--- src/rtl/gate_truth_table_checker_hold_timer.sv ---
// Dwell counter: clears on demand, counts while enabled, and flags when the
// count reaches a fixed terminal value.
module gate_truth_table_checker_hold_timer #(
    parameter int WIDTH    = 3,
    parameter int TERMINAL = 3
) (
    input  logic clk,
    input  logic rst,
    input  logic clear,
    input  logic enable,
    output logic tc
);

    logic [WIDTH-1:0] count;

    // Count up while enabled; clear has priority so every dwell starts at zero
    always_ff @(posedge clk or posedge rst) begin
        if (rst) begin
            count <= '0;
        end else if (clear) begin
            count <= '0;
        end else if (enable) begin
            count <= count + 1'b1;
        end
    end

    assign tc = (count == WIDTH'(TERMINAL));

endmodule

--- config.mk ---
export PLATFORM = ihp-sg13g2
export DESIGN_NAME = gate_truth_table_checker_hold_timer
export DESIGN_NICKNAME = d
export VERILOG_FILES = /design/src/rtl/gate_truth_table_checker_hold_timer.sv
export SDC_FILE = /design/constraint.sdc
export NUM_CORES = 1
export LEC_CHECK = 0
export BUFFER_PORTS_ARGS = -buffer_cell sg13g2_buf_1
export CORE_AREA = 25 25 88 91
export CTS_BUF_LIST = sg13g2_buf_8
export DETAILED_ROUTE_END_ITERATION = 10
export DIE_AREA = 0 0 113 116
export PLACE_DENSITY = 0.3
export SETUP_SLACK_MARGIN = 0.05
export SYNTH_ARGS = -nofsm -noshare
export SYNTH_HDL_FRONTEND = slang
export SYNTH_SLANG_ARGS = --single-unit
--- constraint.sdc ---
create_clock -name clk -period 0.9 [get_ports clk]
set_input_delay 0.18 -clock clk [delete_from_list [all_inputs] [get_ports clk]]
set_output_delay 0.18 -clock clk [all_outputs]
set_load 0.01 [all_outputs]
After elaboration in Yosys (flattened, before gate mapping)
Cells that the tools add are included.
{"block": "totals", "out_inout_bits": 1, "rom_bits": 0, "latchBits": 0, "input_bits": 4, "reg_bits": 3, "n_memories": 0, "elab_cells": 6, "ram_bits": 0}
{"block": "classes", "n_lt_le_gt_ge": 0, "eq_ne": 1, "n_bitwise": 0, "n_mux": 2, "shift": 0, "mul": 0, "div_mod_pow": 0, "n_addsub": 1, "reduce_logical": 1}
{"operator": "$mux 3", "count": 2}
{"operator": "$add 3x1->3 const B", "count": 1}
{"operator": "$eq 3x2->1 const B", "count": 1}
{"operator": "$reduce_bool 2->1", "count": 1}

Longest topological paths before layout
Gate-level depths: netlist of the first run.
{"block": "logic_depth", "ltp_word": 3, "ltp_mapped": 3, "ltp_nobuf": 3}

Worst setup path before layout of the first run
Ideal clock, no wire load.
{"block": "synth_timing", "path_type": "flip-flop to flip-flop", "start": "reg count[0]", "end": "reg count[2]", "setup_ns": 0.121, "stages_incl_launch_ff": 4, "n_path_buf": 0, "t_required_ns": 0.779, "t_arrival_ns": 0.437, "path_slack_ns": 0.342, "period_less_slack_ns": 0.558, "cell_sequence": "dfrbpq_1 > nand3_1 > xor2_1 > nor2_1"}
{"block": "synth_via", "elab_chain_cells": 3}
{"element": "start, declared", "line_no": "14", "text": "logic [WIDTH-1:0] count;"}
{"element": "start signal, assigned", "line_no": "23", "text": "count <= count + 1'b1;"}
{"element": "$add 3x1->3", "line_no": "23"}
{"element": "$mux 3", "line_no": "22", "text": "end else if (enable) begin"}
{"element": "$mux 3", "line_no": "20", "text": "end else if (clear) begin"}
Every way passes these cells. The select of a mux whose other input is x is not followed.
A chain may end at the register's enable or synchronous reset.

Worst setup path in the final report of the first run
{"block": "layout_timing", "start": "reg count[0]", "end": "out tc"}
{"block": "layout_via", "elab_chain_cells": 1}
{"element": "$eq 3x2->1", "line_no": "27", "text": "assign tc = (count == WIDTH'(TERMINAL));"}
{"element": "end, declared", "line_no": "11", "text": "output logic tc"}
Every way passes these cells.

==> results of run 1 <==
## layout make-up
| type | instances | area, µm² |
|---|---|---|
| multi-input combinational | 10 | 96.16 |
| fill | 310 | 3656 |
| clock inverter | 1 | 5.443 |
| sequential | 3 | 147.0 |
| clock buffer | 3 | 70.76 |
| timing repair buffer | 4 | 29.03 |
| inverter | 1 | 5.443 |
## layer usage
metal | up-vias | wire length [µm] | part of all wire | GRT usage
Metal1 | 61 | - | - | -
Metal2 | 45 | 181 | 0.36 | 0.01160
Metal3 | 0 | 327 | 0.64 | 0.01708
Metal4 | 0 | 0 | 0 | 0
Metal5 | - | 0 | 0 | 0
## kinds of logic after synthesis
family	synth area share
XOR/XNOR	0.1752
buffers and inverters	0.02190
flip-flops	0.5912
AND/OR/NAND/NOR	0.2117
## how the worst min path moves through the flow
stage / startpoint / to / slack [ps] / cells after the start
floorplan: clear / count[0] / 240 / 1
global placement: count[2] / count[2] / 330 / 2
detailed placement: count[2] / count[2] / 330 / 2
CTS: clear / count[2] / 210 / 2
global route: clear / count[2] / 220 / 2
finish: clear / count[0] / 220 / 2
## metrics by stage
step / area [µm²] / util / setup slack, ps / instances / hold WS (ps)
finish: 353.8 / 0.08824 / 173.2 / 22 / 217.2
CTS: 353.8 / 0.08824 / 149.2 / 22 / 213.5
detailed placement: 277.6 / 0.06923 / 260.4 / 18 / 328.2
global route: 353.8 / 0.08824 / 103.8 / 22 / 224.4
global placement: 277.6 / 0.06923 / 253.8 / 18 / 329.4
floorplan: 248.6 / - / 341.6 / 14 / 235.9
## worst max-delay path: cells and delay by family, from the launching register on
kind          cells  cell delay, ps
buf+inv           1             100
flops             1             210
simple gates      2             120
## synth_stat cells (all sizes together)
cell,n
nor2,4
xor2,2
xnor2,1
nand2,2
dfrbpq,3
nand3,1
inv,1
## placed cells by master (no fill, tap or decap)
master    n
xnor2_1   1
xor2_1    2
nand2_1   2
inv_1     2
dfrbpq_1  3
nor2_1    4
buf_1     4
nand3_1   1
buf_8     3
## report_power, final
group	internal [W]	switching (W)
Sequential	0.000192	0.00000541
Combinational	0.00000888	0.00000850
Clock	0.000247	0.0000630
Total	0.000448	0.0000769
==> results.cfg, run 1 <==
[outcome]
status = finished clean

[logic_synthesis]
syn_area_um2 = 248.6
ys_ff_latch = 3
synth_area_leaders = dfrbpq_1 59%, nor2_1 12%, xor2_1 12%, nand2_1 5.8%, xnor2_1 5.8%
synth_warnings = 1
synth_fp_nets = 18
synthCells = 14
synth_cell_types = 7
yosysTopAreaCell = dfrbpq_1
ys_seq_area_frac = 0.5912
synth_top_area_frac = 0.5912
synth.avg_cell_area_um2 = 17.76

[drt]
dr_total_vias = 106
routed_wl_um = 508
drc = 0
ant_nets = 0
drt_iter0_markers = 6
wl_per_cell_um = 23.09
first_pass_iters = 2
vias_per_cell = 4.818

[sta]
fin_setup_tns_ps = 0
hold_viol_final = 0
max_freq_ghz = 1.376
rsz0062_at_grt = false
period_share = 0.8075
slew_headroom = 0.9672
finClkSkew_ps = 0.6525
finalSetupViolations = 0
slew_violations = 0
worst_slew_pin_slew_ps = 82.26
fin_crit_ps = 726.8
drv_fanout = 0

[floorplanning]
die_x_um = 113
die_h_um = 116
tap_cells = 0
io_pins = 5
core_region_area_um2 = 4010
fp-row-count = 17
die_area_um2 = 13110
start_util = 0.06199

[worst_setup_path]
crit_path_max_incr_delay_ps = 210
critPathRequiredTime_ps = 720
slowest_stage = dfrbpq_1
rr_endpoint = count[2]
ff2ff_path_depth = 3
reg2reg_slack_ps = 310
r2r_start = count[0]
arrival_ps = 550
worstSetupPathType = reg2out
worst_setup_path_start_kind = flop
critical_path.cell_chain = nand2_1 -> nor2_1 -> buf_1
worstSetupEndpoint = tc
worstPathMaxFanout = 4
crit_path_end_kind = primary output
cp-startpoint = count[0]

[grt]
grt_pass1_vias = 124
grt_max_degree = 5
grt_pass1_wl_um = 770
antenna_found_initial = 0
globalRouteOverflowTotal = 0
grtUsageTotal = 0.007358

[final_layout]
antenna_cells = 0
top_register = count
top_regs = count x3
area_growth_syn_to_layout_pct = 42.34
nets = 27
largest_reg_flops = 3
drive_gt1_frac = 0.1364

[clocking]
clkTransAtPathRegs_ps = 20
postCtsSetupBuffers = 0
cts_sinks = 3
clockBufferDepth = 2
cts.htree.levels = 1
cts_hold_buf = 0
cts_root_buf = buf_8
cts_tree = built
clk_latency_ps = 120
cts_resized = 0
cts_buffers = 3

[place]
gp_congestion = 0.4707
io_buffers = 4

[job]
drv_cap = 0

[pwr]
power_w = 0.0005251
irDropWorstVdd_mv = 13.22
power.density_nw_per_um2 = 1484
cellLeakagePower_nw = 229.1

[min_path]
hold_path_class = in2reg
No activity file was read; power rests on OpenSTA's default activity.
==> run 2, diff against run 1 <==
==> constraint.sdc (replaced) <==
create_clock -name clk -period 0.8 [get_ports clk]
set_input_delay 0.16 -clock clk [delete_from_list [all_inputs] [get_ports clk]]
set_output_delay 0.16 -clock clk [all_outputs]
set_load 0.01 [all_outputs]
==> results.cfg, run 2 (synthesis gave the netlist of run 1 again) <==
[outcome]
status = finished clean

[drt]
dr_total_vias = 109
routed_wl_um = 497
route.metal4.wl_um = 0
metal3WireLength_um = 385
ant_nets = 0
wl_metal2_um = 111
vias_per_cell = 4.955
first_pass_iters = 2
wl_per_cell_um = 22.59
top_layer_used = Metal3
drc = 0
drt_iter0_markers = 1

[clocking]
clockBufferDepth = 2
cts_root_buf = buf_8
cts_tree = built
cts.htree.levels = 1
cts_buffers = 3
cts_hold_buf = 0
clk_latency_ps = 120
cts_sinks = 3
clkTransAtPathRegs_ps = 20

[grt]
grtUsageTotal = 0.007123
grt_pass1_vias = 134
grt_max_degree = 5
antenna_found_initial = 0
grt_pass1_wl_um = 799
globalRouteOverflowTotal = 0

[pwr]
sw_frac_of_total = 0.1410
power_w = 0.0005903
combPwrFrac = 0.034
cellLeakagePower_nw = 228.1
power.density_nw_per_um2 = 1643
irDropWorstVdd_mv = 6.347
p_clk_frac = 0.585
p_int_w = 0.0005068
p_switching_w = 0.00008323
seqPwrFrac = 0.381

[final_layout]
drive_gt1_frac = 0.2727
final_common_cell = nor2_1
top_register = count
utilization = 0.08959
nets = 27
antenna_cells = 0
fillers = 312
top_regs = count x3
layout_common_cells = 4 x nor2_1, 3 x buf_8, 3 x buf_1
largest_reg_flops = 3
area_growth_syn_to_layout_pct = 44.53

[floorplanning]
tap_cells = 0
start_util = 0.06199
die_area_um2 = 13110
io_pins = 5
die_x_um = 113
die_h_um = 116
core_region_area_um2 = 4010
fp-row-count = 17

[worst_setup_path]
reg2reg_slack_ps = 230
worstSetupPathType = reg2out
rr_endpoint = count[2]
worstPathMaxFanout = 4
critPathRequiredTime_ps = 640
arrival_ps = 520
crit_path_end_kind = primary output
worst_setup_path_start_kind = flop
ff2ff_path_depth = 3
r2r_start = count[0]

[sta]
hold_viol_final = 0
drv_fanout = 0
finalSetupViolations = 0
worst_slew_pin_slew_ps = 88.95
slew_headroom = 0.9645
fin_setup_tns_ps = 0
holdWs_ps = 195.6
period_share = 0.8463
slew_violations = 0
max_freq_ghz = 1.477
fin_crit_ps = 677.0
fin_ws_ps = 123.0
finClkSkew_ps = 0.6900
rsz0062_at_grt = false

[job]
drv_cap = 0

[min_path]
hold_depth = 2
hold_path_class = in2reg
hp-start = clear
min_to = count[1]

[place]
place_ws_ps = 165.1
io_buffers = 4
gp_congestion = 0.4704
## run 2: worst max-delay path by stage
| stage | startpoint | endpoint | slack, ps | depth (start not counted) |
|---|---|---|---|---|
| 6_report | count[0] | tc | 120 | 3 |
| 5_1_grt | count[0] | tc | 70 | 3 |
| 4_1_cts | count[0] | tc | 80 | 3 |
| 3_5_place_dp | enable | count[2] | 170 | 4 |
| 3_3_place_gp | enable | count[2] | 160 | 4 |
| 2_1_floorplan | count[0] | count[2] | 240 | 3 |
## run 2: critical path, stage by stage (launching register included)
cell      delay [ps]
dfrbpq_2         200
nand2_1           60
nor2_1            50
buf_2             90
## run 2: layout make-up
class | instances | area [µm²] | area share
inverter | 1 | 5.443 | 0.01515
sequential | 3 | 150.6 | 0.4192
clock inverter | 1 | 5.443 | 0.01515
timing repair buffer | 4 | 30.84 | 0.08586
multi-input combinational | 10 | 96.16 | 0.2677
clock buffer | 3 | 70.76 | 0.1970
## run 2: timing repair
action,4_1_cts,5_1_grt
endpoints found under the hold margin,0,0
resized for setup,0,3
setup buffers,0,0
setup endpoints to repair,0,1
## run 2: power by group through the flow
stage	Sequential [W]	Clock (W)	Combinational, W
2_1_floorplan	0.000222	0	0.0000125
3_3_place_gp	0.000224	0	0.0000201
3_5_place_dp	0.000224	0	0.0000198
4_1_cts	0.000222	0.000352	0.0000198
5_1_grt	0.000226	0.000368	0.0000232
6_report	0.000225	0.000345	0.0000200
## run 2: per-layer routing
| metal | vias to the layer above | GRT usage |
|---|---|---|
| Metal5 | - | 0 |
| Metal2 | 49 | 0.007032 |
| Metal1 | 60 | - |
| Metal3 | 0 | 0.01988 |
| Metal4 | 0 | 0 |
## run 2: stage by stage
stage,std cells,instance area [µm²]
after detailed placement,18,277.6
after floorplan,14,248.6
after CTS,22,353.8
final,22,359.3
after global placement,18,277.6
after global routing,22,359.3
